$ cat src/rtl/mul_fu_sched.sv
`default_nettype none
//============================================================================
// Module   : mul_fu_sched
// Purpose  : Issue scheduler for the 16x16 Wallace multiplier functional unit.
//            Arbitrates NUM_RS reservation stations, issues at most one op per
//            cycle into a LAT-stage pipeline, and broadcasts tagged 32-bit
//            products on the CDB with valid/ready backpressure and flush.
// Options  : `define MUL_SCHED_RR_EN -> round-robin arbitration
//            (undefined -> fixed priority, lowest index wins, no pointer)
// Revision : 1.0 - initial release
//============================================================================
module mul_fu_sched #(
  parameter int NUM_RS = 3,
  parameter int TAG_W  = 4,
  parameter int LAT    = 3
) (
  input  logic                    clk,
  input  logic                    rst_n,
  input  logic                    flush,
  input  logic [NUM_RS-1:0]       rs_req,
  input  logic [NUM_RS*TAG_W-1:0] rs_tag,
  input  logic [NUM_RS*16-1:0]    rs_a,
  input  logic [NUM_RS*16-1:0]    rs_b,
  output logic [NUM_RS-1:0]       rs_gnt,
  output logic                    cdb_valid,
  input  logic                    cdb_ready,
  output logic [TAG_W-1:0]        cdb_tag,
  output logic [31:0]             cdb_data,
  output logic                    busy
);

  // Rows remaining after each 3:2 reduction level of the 16-row tree.
  function automatic int wt_rows(input int lvl);
    int n;
    n = 16;
    for (int k = 0; k < lvl; k++) n = 2 * (n / 3) + (n % 3);
    return n;
  endfunction

  localparam int WT_LVLS = 6;  // 16 -> 11 -> 8 -> 6 -> 4 -> 3 -> 2

  logic                    w_adv;
  logic                    w_take;
  logic [NUM_RS-1:0]       w_pick;
  logic [TAG_W-1:0]        w_sel_tag;
  logic [15:0]             w_sel_a;
  logic [15:0]             w_sel_b;
  logic [15:0]             w_mul_a;
  logic [15:0]             w_mul_b;
  logic [31:0]             w_mul_p;
  logic [31:0]             w_out_prod;
  logic [31:0]             w_wt [WT_LVLS+1][16];
  logic [LAT-1:0]          vld_q;
  logic [TAG_W-1:0]        tag_q [LAT];

  // A stalled CDB output freezes the whole pipeline.
  assign w_adv  = !cdb_valid || cdb_ready;
  assign w_take = w_adv && !flush && rst_n;

`ifdef MUL_SCHED_RR_EN
  localparam int PTR_W = (NUM_RS > 1) ? $clog2(NUM_RS) : 1;

  logic [PTR_W-1:0] ptr_q;
  logic [PTR_W-1:0] ptr_d;
  logic [PTR_W-1:0] w_pick_idx;
  int               w_best;
  int               w_dist;

  // Round-robin: the requester at the smallest circular distance from ptr wins.
  always_comb begin
    w_pick     = '0;
    w_pick_idx = '0;
    w_best     = NUM_RS;
    w_dist     = 0;
    for (int i = 0; i < NUM_RS; i++) begin
      w_dist = (i >= int'(ptr_q)) ? (i - int'(ptr_q)) : (i + NUM_RS - int'(ptr_q));
      if (rs_req[i] && (w_dist < w_best)) begin
        w_best     = w_dist;
        w_pick     = '0;
        w_pick[i]  = 1'b1;
        w_pick_idx = PTR_W'(i);
      end
    end
  end

  assign ptr_d = (w_pick_idx == PTR_W'(NUM_RS - 1)) ? '0 : (w_pick_idx + PTR_W'(1));

  // Pointer steps past the granted station; it holds when nothing is granted.
  always_ff @(posedge clk or negedge rst_n) begin
    if (!rst_n) begin
      ptr_q <= '0;
    end else if (|rs_gnt) begin
      ptr_q <= ptr_d;
    end
  end
`else
  // Fixed priority: the lowest-indexed requester wins.
  always_comb begin
    w_pick = '0;
    for (int i = NUM_RS - 1; i >= 0; i--) begin
      if (rs_req[i]) begin
        w_pick    = '0;
        w_pick[i] = 1'b1;
      end
    end
  end
`endif

  assign rs_gnt = w_take ? w_pick : '0;

  // Route the granted station's tag and operands toward stage 1.
  always_comb begin
    w_sel_tag = '0;
    w_sel_a   = '0;
    w_sel_b   = '0;
    for (int i = 0; i < NUM_RS; i++) begin
      if (rs_gnt[i]) begin
        w_sel_tag = rs_tag[i*TAG_W +: TAG_W];
        w_sel_a   = rs_a[i*16 +: 16];
        w_sel_b   = rs_b[i*16 +: 16];
      end
    end
  end

  // 16-bit Wallace multiplier: partial products, 3:2 carry-save levels, final add.
  always_comb begin
    for (int l = 0; l <= WT_LVLS; l++) begin
      for (int r = 0; r < 16; r++) w_wt[l][r] = '0;
    end
    for (int i = 0; i < 16; i++) begin
      w_wt[0][i] = w_mul_b[i] ? ({16'b0, w_mul_a} << i) : 32'b0;
    end
    for (int l = 1; l <= WT_LVLS; l++) begin
      for (int g = 0; g < 5; g++) begin
        if (3 * g + 2 < wt_rows(l - 1)) begin
          w_wt[l][2*g]   = w_wt[l-1][3*g] ^ w_wt[l-1][3*g+1] ^ w_wt[l-1][3*g+2];
          w_wt[l][2*g+1] = ((w_wt[l-1][3*g]   & w_wt[l-1][3*g+1]) |
                            (w_wt[l-1][3*g]   & w_wt[l-1][3*g+2]) |
                            (w_wt[l-1][3*g+1] & w_wt[l-1][3*g+2])) << 1;
        end
      end
      for (int r = 0; r < 2; r++) begin
        if (r < wt_rows(l - 1) % 3) begin
          w_wt[l][2*(wt_rows(l-1)/3)+r] = w_wt[l-1][3*(wt_rows(l-1)/3)+r];
        end
      end
    end
    w_mul_p = w_wt[WT_LVLS][0] + w_wt[WT_LVLS][1];
  end

  // Valid bits and tags shift on advance; flush kills every stage at once.
  always_ff @(posedge clk or negedge rst_n) begin
    if (!rst_n) begin
      vld_q <= '0;
      for (int s = 0; s < LAT; s++) tag_q[s] <= '0;
    end else begin
      if (flush) begin
        vld_q <= '0;
      end else if (w_adv) begin
        vld_q[0] <= |rs_gnt;
        for (int s = 1; s < LAT; s++) vld_q[s] <= vld_q[s-1];
      end
      if (w_adv) begin
        tag_q[0] <= w_sel_tag;
        for (int s = 1; s < LAT; s++) tag_q[s] <= tag_q[s-1];
      end
    end
  end

  if (LAT == 1) begin : g_lat1
    logic [31:0] prod_q;

    assign w_mul_a    = w_sel_a;
    assign w_mul_b    = w_sel_b;
    assign w_out_prod = prod_q;

    // Single stage: the multiplier sits in front of the only register.
    always_ff @(posedge clk or negedge rst_n) begin
      if (!rst_n) begin
        prod_q <= '0;
      end else if (w_adv) begin
        prod_q <= w_mul_p;
      end
    end
  end else begin : g_latn
    logic [15:0] a_q;
    logic [15:0] b_q;
    logic [31:0] prod_q [LAT-1];

    assign w_mul_a    = a_q;
    assign w_mul_b    = b_q;
    assign w_out_prod = prod_q[LAT-2];

    // Stage 1 holds operands; stages 2..LAT carry the finished product.
    always_ff @(posedge clk or negedge rst_n) begin
      if (!rst_n) begin
        a_q <= '0;
        b_q <= '0;
        for (int s = 0; s < LAT - 1; s++) prod_q[s] <= '0;
      end else if (w_adv) begin
        a_q       <= w_sel_a;
        b_q       <= w_sel_b;
        prod_q[0] <= w_mul_p;
        for (int s = 1; s < LAT - 1; s++) prod_q[s] <= prod_q[s-1];
      end
    end
  end

  assign cdb_valid = vld_q[LAT-1];
  assign cdb_tag   = tag_q[LAT-1];
  assign cdb_data  = w_out_prod;
  assign busy      = |vld_q;

endmodule
`default_nettype wire
$ cat config.mk
export PLATFORM = ihp-sg13g2
export DESIGN_NAME = mul_fu_sched
export DESIGN_NICKNAME = d
export VERILOG_FILES = /design/src/rtl/mul_fu_sched.sv
export SDC_FILE = /design/constraint.sdc
export NUM_CORES = 1
export LEC_CHECK = 0
export ABC_AREA = 1
export BUFFER_PORTS_ARGS = -buffer_cell sg13g2_buf_2
export CORE_MARGIN = 20
export CORE_UTILIZATION = 55
export CTS_CLUSTER_DIAMETER = 60
export CTS_CLUSTER_SIZE = 4
export DETAILED_ROUTE_END_ITERATION = 16
export PLACE_DENSITY = 0.77
export SETUP_SLACK_MARGIN = 0.3
export SYNTH_ARGS = -nofsm -noshare
export SYNTH_HDL_FRONTEND = slang
export SYNTH_SLANG_ARGS = --single-unit
$ cat constraint.sdc
create_clock -name clk -period 3.1 [get_ports clk]
set_clock_uncertainty 0.05 [all_clocks]
set_input_delay 0.62 -clock clk [delete_from_list [all_inputs] [get_ports clk]]
set_output_delay 0.62 -clock clk [all_outputs]
set_load 0.02 [all_outputs]
-- Word level (Yosys, flattened, before mapping)
Index checks and enable logic that the tools add are counted.
- reduce and logical (&&, ||, !) cells: 8
- bitwise operators: 98
- muxes and demuxes: 31
- add/subtract/negate cells: 1
- operators with widths (cell ; number):
    31-bit AND ; 9
    31-bit OR ; 8
    16-bit two-way mux ; 7
    32-bit bitwise XOR ; 3
    32-bit by 31-bit bitwise XOR with 32-bit output ; 2
    26-bit by 31-bit AND with 31-bit output ; 2
    28-bit by 30-bit AND with 30-bit output ; 2
    30-bit OR ; 2
    25-bit by 26-bit AND with 26-bit output ; 2
    25-bit by 26-bit bitwise XOR with 26-bit output ; 2
    22-bit by 25-bit AND with 25-bit output ; 2
    25-bit OR ; 2
    22-bit by 24-bit AND with 24-bit output ; 2
    19-bit by 21-bit AND with 21-bit output ; 2
    21-bit OR ; 2
    32-bit adder ; 1
    31-bit by 32-bit bitwise XOR with 32-bit output ; 1
    25-bit by 31-bit AND with 31-bit output ; 1
    30-bit by 31-bit AND with 31-bit output ; 1
    31-bit two-way mux ; 1
    26-bit by 31-bit OR with 31-bit output ; 1
    30-bit by 31-bit OR with 31-bit output ; 1
    26-bit by 31-bit bitwise XOR with 31-bit output ; 1
    30-bit by 31-bit bitwise XOR with 31-bit output ; 1
    70 further kinds ; 80
- bits in registers: 111
- logic and storage cells: 146

-- Logic depth before layout (Yosys ltp)
Gate-level depths: netlist (run 1).
- depth after elaboration: 20
- mapped depth: 49
- mapped depth without buffers: 48

-- Worst setup path before layout (run 1)
No wires, ideal clock.
- path kind: reg2reg
- start: register g_latn.a_q[1]
- end: register g_latn.prod_q[63] (netlist name)
- arrival: 3076 ps
- path slack: -145 ps
- cell stages (with the launch flop): 40
- period minus slack after synthesis: 3245 ps
- path through: dfrbpq_1 -> buf_16 -> buf_16 -> inv_4 -> o21ai_1 -> inv_2 -> o21ai_1 -> nor2b_2 -> nand2b_1 -> xnor2_1 -> or2_1 -> nand2_2 -> xnor2_1 -> inv_1 -> nand2_2 -> nand2_1 -> xnor2_1 -> xnor2_1 -> [... 4 more ...] -> nand2_2 -> nand2_2 -> nand3_1 -> nand2_2 -> nand2_2 -> nand2_2 -> nand3_1 -> nand2_2 -> nand3_1 -> nand2_2 -> nand2_2 -> nand2_2 -> nand2_2 -> nand2_2 -> and2_2 -> nand2_2 -> a21oi_1 -> nand2b_1
- longest elaborated chain between the ends: 20
- elaborated cells between the ends (all ways): 115
- ends and longest elaborated chain (element ; RTL line ; source):
    start: declaration ; 186 ; logic [15:0] a_q;
    start signal: assignment ; 201 ; a_q <= w_sel_a;
    16-bit two-way mux (tied with other cells) ; 131 ; w_wt[0][i] = w_mul_b[i] ? ({16'b0, w_mul_a} << i) : 32'b0;
    16-bit by 17-bit AND with 17-bit output / 16-bit by 18-bit AND with 18-bit output (equally long branches) ; 137, 138 ;
    17-bit by 18-bit OR with 18-bit output ; 137 ; w_wt[l][2*g+1] = ((w_wt[l-1][3*g] & w_wt[l-1][3*g+1]) |
    18-bit OR ; 138 ; (w_wt[l-1][3*g] & w_wt[l-1][3*g+2]) |
    18-bit by 19-bit AND with 19-bit output ; 137 ;
    19-bit by 21-bit OR with 21-bit output ; 137 ;
    21-bit OR ; 138 ;
    21-bit by 22-bit AND with 22-bit output ; 137 ;
    [... 4 more ...] ; - ;
    31-bit OR ; 138 ;
    31-bit AND ; 137 ;
    31-bit OR ; 137 ;
    31-bit OR ; 138 ;
    31-bit AND ; 137 ;
    31-bit OR ; 137 ;
    31-bit OR ; 138 ;
    32-bit adder (*) ; 148 ; w_mul_p = w_wt[WT_LVLS][0] + w_wt[WT_LVLS][1];
    end: declaration ; 188 ; logic [31:0] prod_q [LAT-1];
Every way passes the cells marked *; elsewhere a longest branch is shown, timed or not.
A chain may end at the register's enable or synchronous reset.

-- Worst setup path in the final report (run 1)
- start: register g_latn.b_q[8]
- end: register g_latn.prod_q[46] (netlist name)
- longest elaborated chain between the ends: 19
- elaborated cells between the ends (all ways): 52
- ends and longest elaborated chain (element ; RTL line ; source):
    start: declaration ; 187 ; logic [15:0] b_q;
    start signal: assignment ; 202 ; b_q <= w_sel_b;
    24-bit two-way mux (*) ; 131 ;
    22-bit by 24-bit AND with 24-bit output ; 138 ;
    23-bit by 24-bit OR with 24-bit output ; 137 ;
    24-bit OR ; 138 ;
    22-bit by 25-bit AND with 25-bit output ; 138 ;
    24-bit by 25-bit OR with 25-bit output ; 137 ;
    25-bit OR ; 138 ;
    26-bit by 30-bit bitwise XOR with 30-bit output (tied with other cells) ; 136 ; w_wt[l][2*g] = w_wt[l-1][3*g] ^ w_wt[l-1][3*g+1] ^ w_wt[l-1][3*g+2];
    [... 3 more ...] ; - ;
    31-bit OR / 32-bit by 31-bit bitwise XOR with 32-bit output (equally long branches) ; 138, 136 ;
    31-bit AND, on equally long branches ; 137, 138 ;
    31-bit OR ; 137 ;
    31-bit OR ; 138 ;
    31-bit AND ; 137 ;
    31-bit OR ; 137 ;
    31-bit OR ; 138 ;
    32-bit adder (*) ; 148 ;
Marked as above.

==> metrics.txt, run 1 <==
Wirelength per Cell 21.94 um; Final Hold Viols 0; # setup viols final 19; initial cell density of the core 0.5617; fmax around 0.25 GHz; CTS root buffer buf_8; CP peak stage delay roughly 0.24 ns; num tapcells 0; Metal4 Wirelength 7812 um; cts bufs inserted 17; row cnt 57; First-pass DRT Iterations 5; maximum vdd drop about 8 mV; worst skew pair latency approximately 0.30 ns; first-pass GRT wire length approximately 110000 um; type of the worst min-delay path reg2reg; Die ar. 67450 um^2; Buf+Inv Stages, Crit Path 25; Synth Net Count 2468; Die X 259.7 um; multi-input logic area approximately 18000 um^2; Post-DP HPWL 55950 um; Crit Path Max Fanout 7; routed length on Metal3 roughly 26000 um; final instance area 33460 um^2; crit path capture type register; cell area after synthesis 26550 um^2; Cell Count, Final, Fillers Out 3213; Post-DRT Antenna Nets 0; Rel. slew slack 0.8130; nets around 3300; Post-Route WL a little over 70000 um; cell family with most CP delay buffers and inverters; Yosys cell types 36; register area share after synthesis 0.2048; Worst-path clk slew around 0.03 ns; Total Routing Usage GR 0.1326; Synth Area per Inst 11.28 um^2; Slew Limit Fails 0; worst hold-check slack approximately 0.24 ns; placed cell count 3054; gr ovfl total 0; vias in the first global route 16493; # H-tree levels 4; DRT Metal2 WL 36710 um; Final WS setup -0.8343 ns; PD cells 138.9 nW/um^2; violated checks fanout limit, setup timing; initial antenna violation count 0; run status complete, but fails checks; Setup crit start kind register; Area Growth Syn to Fin 26.01%; critical path class reg2reg; largest net degree at the start of global routing 17; RSZ-0062 raised after global routing true; Post-Syn Instances 2353; Worst-Margin Slew 0.4689 ns; antenna diode count 0; crit share post-route 1.269; Worst path slowest cell dfrbpq_2; pins over their fanout limit 1; Max Root-Sink Buffers 2; Area after DPL 31240 um^2; Filler cells 2383; Final Critical Period slightly below 4 ns; static leakage between 1000 and 1500 nW; CTS tree done; vias post-DR between 15000 and 20000; DR vias/cell around 5.7; Worst EP arrival 4.07 ns; I/O Pins 156; max cap viols 0; routability congestion estimate 0.5490; flops & latches, synth 111; most frequent cells in the layout 747 x buf_1, 574 x nand2_1, 215 x buf_2, 212 x inv_1, 194 x xnor2_1; commonest non-fill, non-tap cell in the layout buf_1; fin util 0.7079; Die H 259.7 um; I/O Buffers between 150 and 200; hold buffer count at cts 0; residual DRC count 0; WP data required around 3.2 ns; fraction of layout cells with a size suffix above 1 0.1519; clk sinks 111; FF/Latch Area 5469 um^2; cell mode on critical path buf_1; DR iter-0 viols 1438; Placeable Area between 40000 and 50000 um^2; Yosys Warn Count 1
-- state kept, by name (all words and copies together), names as in the netlist --
signal / flops
g_latn.a_q: 16
g_latn.prod_q: 32
g_latn.b_q: 16
vld_q: 3
cdb_data: 32
cdb_tag: 4
tag_q: 8
-- power by group --
| part | internal, mW | total, mW | switching [mW] |
|---|---|---|---|
| registers | 2.16 | 2.23 | 0.0742 |
| clock network | 0.825 | 1.29 | 0.463 |
| logic | 0.492 | 1.13 | 0.634 |
| total | 3.47 | 4.65 | 1.17 |
-- cell families after synthesis --
| group | after synthesis | share of synthesized area |
|---|---|---|
| AND/OR/NAND/NOR | 1227 | 0.3839 |
| AO/OA/AOI/OAI | 353 | 0.1279 |
| buffers and inverters | 394 | 0.1338 |
| flip-flops | 111 | 0.2048 |
| XOR/XNOR | 245 | 0.1340 |
| multiplexers | 23 | 0.01572 |
-- final cells by class --
cell class / instances / area share
clock buffer: 31 / 0.02544
clock inverter: 1 / 0.0001627
inverter: 243 / 0.04398
multi-input combinational: 1848 / 0.5302
sequential: 111 / 0.1635
timing repair buffer: 979 / 0.2367
-- through the flow --
stage	total power, mW	setup WS [ns]	setup TNS, ns
after CTS	4.598	-0.4600	-5.974
after floorplan	2.919	-0.1250	-0.4582
final	4.647	-0.8343	-11.54
after global placement	3.229	-0.3731	-2.783
after global routing	4.820	-1.084	-16.81
after detailed placement	3.266	-0.5501	-4.657
-- Yosys cell counts, drive strengths merged --
cell / number / share of area
nand2: 706 / 0.21
inv: 243 / 0.055
xnor2: 194 / 0.11
buf: 151 / 0.078
a21oi: 140 / 0.049
nor2: 136 / 0.038
o21ai: 134 / 0.046
nand2b: 116 / 0.042
dfrbpq: 111 / 0.20
nand3: 94 / 0.032
nor2b: 77 / 0.027
a22oi: 63 / 0.026
xor2: 51 / 0.028
nor3: 33 / 0.012
or2: 27 / 0.0092
mux2: 23 / 0.016
nand3b: 17 / 0.0081
a21o: 16 / 0.0077
and2: 11 / 0.0038
nand4: 8 / 0.0033
and3: 1 / 0.00048
nor4: 1 / 0.00041
-- final timing paths --
kind                                from           endpoint  slack, ns  depth (start not counted)
min in group asynchronous          rst_n     g_latn.b_q[11]       0.59                          1
max                        g_latn.b_q[8]  g_latn.prod_q[46]      -0.83                         44
max reg2reg                g_latn.b_q[8]  g_latn.prod_q[46]      -0.83                         44
min reg2reg                  cdb_data[1]        cdb_data[1]       0.24                          2
max in group asynchronous          rst_n        cdb_data[2]       1.46                          5
min                          cdb_data[1]        cdb_data[1]       0.24                          2
-- worst register-to-register path, delay by kind of cell (launching register included) --
| family | cells | stage delay [ns] |
|---|---|---|
| buf+inv | 25 | 1.85 |
| compound gates | 3 | 0.33 |
| flops | 1 | 0.24 |
| xor+xnor | 4 | 0.51 |
| simple gates | 12 | 0.84 |
-- repair_timing --
item,4_1_cts,5_1_grt
setup buffers,83,44
pin swaps,33,55
setup endpoints to repair,17,20
gates resized for setup,31,66
-- routing by layer --
layer | share of wire | GRT usage
Metal2 | 0.52 | 0.3676
Metal3 | 0.37 | 0.1768
Metal4 | 0.11 | 0.008297
Metal5 | 0.0012 | 0
Note: power is estimated with default switching activity, not from simulation.
==> run 2, diff against run 1 <==
--- a/config.mk
+++ b/config.mk
@@ -8,11 +8,10 @@
 export ABC_AREA = 1
 export BUFFER_PORTS_ARGS = -buffer_cell sg13g2_buf_2
 export CORE_MARGIN = 20
-export CORE_UTILIZATION = 55
+export CORE_UTILIZATION = 40
 export CTS_CLUSTER_DIAMETER = 60
 export CTS_CLUSTER_SIZE = 4
 export DETAILED_ROUTE_END_ITERATION = 16
-export PLACE_DENSITY = 0.77
 export SETUP_SLACK_MARGIN = 0.3
 export SYNTH_ARGS = -nofsm -noshare
 export SYNTH_HDL_FRONTEND = slang
==> run 2 against run 1 <==
Compared with the run above: the run still ends with fanout limit, setup timing unresolved; critical path depth shrank 2; combinational power barely moved; clock-buffer cell count did not move; worst setup slack improved by 0.045 ns; core utilization decreased by 19 points; critical path type unchanged; first-iteration DRC count shrank 29%; sequential power barely moved; largest cell class unchanged; wire length fell by 1.0%; sequential share of layout area fell by 0.25 points.
==> metrics.txt, run 2 (synthesis results as in run 1) <==
Die ar. between 80000 and 90000 um^2; CTS tree done; Rel. slew slack 0.8501; WP data required 3.22 ns; antenna diode count 0; clk sinks ~110; multi-input logic area about 18000 um^2; Worst path slowest cell dfrbpq_2; Total Routing Usage GR 0.1007; I/O Buffers roughly 160; final instance area 33840 um^2; violated checks fanout limit, setup timing; # H-tree levels 4; # setup viols final 19; Worst-Margin Slew ~0.38 ns; Wirelength per Cell 21.69 um; CTS root buffer buf_8; CP peak stage delay 0.24 ns; Post-DRT Antenna Nets 0; crit path capture type register; FF/Latch Area between 5000 and 6000 um^2; DR iter-0 viols 1015; crit share post-route 1.255; WP depth 42; Flop pwr share 0.480; Final Hold Viols 0; sw frac 0.2493; Area after DPL 31300 um^2; hold buffer count at cts 0; cell family with most CP delay buffers and inverters; run status complete, but fails checks; clock network power share 0.278; maximum vdd drop around 38 mV; pins over their fanout limit 1; nets ~3300; Setup Total Neg Slack -10.24 ns; RSZ-0062 raised after global routing true; Final Critical Period 3.889 ns; residual DRC count 0; largest net degree at the start of global routing 17; Max Root-Sink Buffers 2; initial cell density of the core 0.4075; Worst Hold Depth 2; num tapcells 0; DR vias/cell 5.464; Reg2Reg Depth 42; Post-DP HPWL 57460 um; cts bufs inserted 17; I/O Pins 156; commonest non-fill, non-tap cell in the layout buf_1; most frequent cells in the layout 732 x buf_1, 554 x nand2_1, 214 x buf_2, 211 x inv_1, 194 x xnor2_1; first-pass GRT wire length 106900 um; Post-Route WL ~70000 um; vias in the first global route 16519; Worst EP arrival 4.01 ns; PD cells 136.8 nW/um^2; Die X 297.6 um; Slew Limit Fails 0; fin util 0.5194; Filler cells 4009; cell mode on critical path buf_1; fmax 0.2571 GHz; static leakage 2131 nW; vias post-DR 17572; critical path class reg2reg; routability congestion estimate a little over 0.5; gr ovfl total 0; Final WS setup -0.7890 ns; initial antenna violation count 0; First-pass DRT Iterations 5; Placement Setup Slack -0.6560 ns; type of the worst min-delay path reg2reg; Setup crit start kind register; internal power between 3 and 4 mW; max cap viols 0; Placeable Area 65160 um^2; Worst-path clk slew 0.03 ns; fraction of layout cells with a size suffix above 1 0.1639; Logic pwr share 0.242; P_sw 1.154 mW; Buf+Inv Stages, Crit Path 31; R2R setup slack -0.79 ns; row cnt 67; Area Growth Syn to Fin 27.47%; Crit Path Max Fanout 4; worst skew pair latency just over 0.3 ns; Die H roughly 300 um
run 2: cell count changes in the layout (fill, tap and decap cells not counted), moves of 4 or more:
cell      delta
nand2_1     -20
nand2_2     +20
buf_1       -15
dfrbpq_1    +11
dfrbpq_2    -11
buf_4       +10
nor2_1       -9
nor2_2       +9
buf_8        +7
nor2b_1      -4
nor2b_2      +4
run 2: metal layers:
layer   GRT usage  vias to the layer above  routed length (um)
Metal1          -                     9155                   -
Metal2     0.2725                     7684               37710
Metal3     0.1377                      723               25920
Metal4   0.008052                       10                6116
Metal5          0                        -                  22
run 2: area by class of cell:
cell class              instances  share of cell area
clock buffers                  31             0.02514
repair buffers                982              0.2424
inverters                     243             0.04396
clock inverters                 1           0.0001608
multi-input cells            1848              0.5273
flip-flops and latches        111              0.1610
run 2: final timing paths:
path                                          end          start
min in group asynchronous           g_latn.a_q[2]          rst_n
worst max register to register  g_latn.prod_q[39]  g_latn.a_q[1]
worst min register to register        cdb_data[8]    cdb_data[8]
max in group asynchronous       g_latn.prod_q[54]          rst_n
worst max-delay path            g_latn.prod_q[39]  g_latn.a_q[1]
worst min-delay path                  cdb_data[8]    cdb_data[8]
run 2: tightest hold or removal path: stages (launching register included):
cell      delay [ns]
dfrbpq_1        0.17
nand2_1         0.04
o21ai_1         0.04
run 2: through the flow:
| stage | instances | hold slack (ns) | power [mW] |
|---|---|---|---|
| after floorplan | 2353 | 0.2155 | 2.919 |
| after global placement | 3043 | 0.2287 | 3.271 |
| after detailed placement | 3043 | 0.2309 | 3.295 |
| after CTS | 3191 | 0.2325 | 4.614 |
| after global routing | 3216 | 0.2298 | 4.837 |
| final | 3216 | 0.2370 | 4.631 |
run 2: repair_timing:
item                                   4_1_cts  5_1_grt
resized for setup                           47       97
setup endpoints to repair                   17       21
endpoints found under the hold margin        0        0
pin swaps                                   47       72
setup buffers                              116       25
run 2: power by group through the flow:
stage / Sequential (mW) / Combinational [mW] / Clock (mW)
global placement: 2.24 / 1.03 / 0
floorplan: 2.20 / 0.715 / 0
detailed placement: 2.24 / 1.06 / 0
CTS: 2.22 / 1.09 / 1.30
finish: 2.22 / 1.12 / 1.29
global route: 2.23 / 1.23 / 1.38
==> run 3, diff against run 2 <==
--- a/config.mk
+++ b/config.mk
@@ -12,7 +12,9 @@
 export CTS_CLUSTER_DIAMETER = 60
 export CTS_CLUSTER_SIZE = 4
 export DETAILED_ROUTE_END_ITERATION = 16
+export RECOVER_POWER = 25
 export SETUP_SLACK_MARGIN = 0.3
+export SLEW_MARGIN = 15
 export SYNTH_ARGS = -nofsm -noshare
 export SYNTH_HDL_FRONTEND = slang
 export SYNTH_SLANG_ARGS = --single-unit
==> run 3 against run 2 <==
Compared with the run above: the flow still finishes with violations (fanout limit, setup timing); register-to-register slack hardly changed; die area stayed put; sequential power hardly changed; total power hardly changed; global-route usage stayed put.
==> metrics.txt, run 3 (synthesis results as in run 1) <==
Post-DP HPWL 57460 um; cts bufs inserted 17; Wirelength per Cell 21.70 um; num tapcells 0; worst skew pair latency 0.31 ns; DRT Metal2 WL 37690 um; residual DRC count 0; initial antenna violation count 0; I/O Pins 156; first-pass GRT wire length roughly 110000 um; # setup viols final 19; Crit Path Max Fanout 4; Total Routing Usage GR 0.1007; maximum vdd drop 38.46 mV; Worst-Margin Slew 0.3763 ns; violated checks fanout limit, setup timing; hold buffer count at cts 0; clk sinks 111; run status complete, but fails checks; fmax between 0.2 and 0.3 GHz; row cnt 67; largest net degree at the start of global routing 17; Rel. slew slack 0.8499; static leakage 2131 nW; Slew Limit Fails 0; pins over their fanout limit 1; DR vias/cell 5.463; Max Root-Sink Buffers 2; most frequent cells in the layout 733 x buf_1, 554 x nand2_1, 213 x buf_2, 211 x inv_1, 194 x xnor2_1; Area after DPL 31300 um^2; Area Growth Syn to Fin 27.46%; # H-tree levels 4; Setup crit start kind register; CTS tree done; Setup Total Neg Slack -10.30 ns; First-pass DRT Iterations 5; Worst EP arrival 4.00 ns; Die X 297.6 um; Metal4 Wirelength around 6100 um; routability congestion estimate 0.5187; routed length on Metal3 25930 um; critical path class reg2reg; max cap viols 0; PD cells 136.9 nW/um^2; commonest non-fill, non-tap cell in the layout buf_1; type of the worst min-delay path reg2reg; crit path capture type register; crit share post-route 1.251; Worst-path clk slew 0.03 ns; Die ar. 88590 um^2; Die H between 200 and 300 um; Post-DRT Antenna Nets 0; Post-Route WL 69780 um; antenna diode count 0; final instance area 33840 um^2; Final WS setup -0.7775 ns; Placeable Area 65160 um^2; gr ovfl total 0; I/O Buffers 155; RSZ-0062 raised after global routing true; vias in the first global route 16519; CTS root buffer buf_8; Final Hold Viols 0; Final Critical Period 3.878 ns; CP peak stage delay ~0.24 ns; nets around 3300; Worst path slowest cell dfrbpq_2; WP data required 3.22 ns; DR iter-0 viols between 1000 and 1500; fraction of layout cells with a size suffix above 1 0.1636; cell mode on critical path buf_1; initial cell density of the core 0.4075; vias post-DR 17568
## run 3: cell count changes in the layout (fill, tap and decap cells not counted)
cell and change:
buf_1 +1, buf_2 -1
## run 3: through the flow
step                  util  total power, mW  hold WS (ns)  setup slack (ns)  instances
detailed placement  0.4804            3.295        0.2309           -0.6560       3043
global route        0.5194            4.836        0.2298            -1.008       3216
floorplan                -            2.919        0.2155           -0.1250       2353
global placement    0.4804            3.271        0.2287           -0.5608       3043
finish              0.5194            4.633        0.2380           -0.7775       3216
CTS                 0.5105            4.614        0.2325           -0.4227       3191
## run 3: final timing paths
path | start | end | slack (ns) | depth (start not counted)
worst min register to register | cdb_data[8] | cdb_data[8] | 0.24 | 2
worst max register to register | g_latn.a_q[1] | g_latn.prod_q[39] | -0.78 | 42
worst min-delay path | cdb_data[8] | cdb_data[8] | 0.24 | 2
min in group asynchronous | rst_n | g_latn.a_q[2] | 0.60 | 1
max in group asynchronous | rst_n | g_latn.prod_q[54] | 1.49 | 4
worst max-delay path | g_latn.a_q[1] | g_latn.prod_q[39] | -0.78 | 42
## run 3: area by class of cell
| type | instances | area, um^2 |
|---|---|---|
| fill | 4010 | 31320 |
| clock inverter | 1 | 5.443 |
| multi-input combinational | 1848 | 17850 |
| sequential | 111 | 5449 |
| timing repair buffer | 982 | 8201 |
| clock buffer | 31 | 851.0 |
| inverter | 243 | 1488 |
## run 3: repair_timing
action                                  CTS  global route
setup buffers                           116            25
endpoints found under the setup margin   17            21
resized for setup                        47            97
gates cloned                              0             0
pin swaps                                47            72
## run 3: metal layers
layer   global-route usage  part of all wire  up-vias
Metal1                   -                 -     9154
Metal2              0.2725              0.54     7652
Metal3              0.1377              0.37      754
Metal4            0.008052             0.088        8
Metal5                   0           0.00019        -
## run 3: report_power, final
| part | internal, mW | total, mW | switching (mW) |
|---|---|---|---|
| Clock | 0.827 | 1.29 | 0.464 |
| Combinational | 0.494 | 1.12 | 0.625 |
| Sequential | 2.15 | 2.22 | 0.0678 |
## run 3: critical path, delay by kind of cell (launching register included)
family | cells | cell delay (ns)
flip-flops | 1 | 0.24
buffers and inverters | 31 | 2.32
XOR/XNOR | 2 | 0.26
AO/OA/AOI/OAI | 1 | 0.07
AND/OR/NAND/NOR | 8 | 0.78
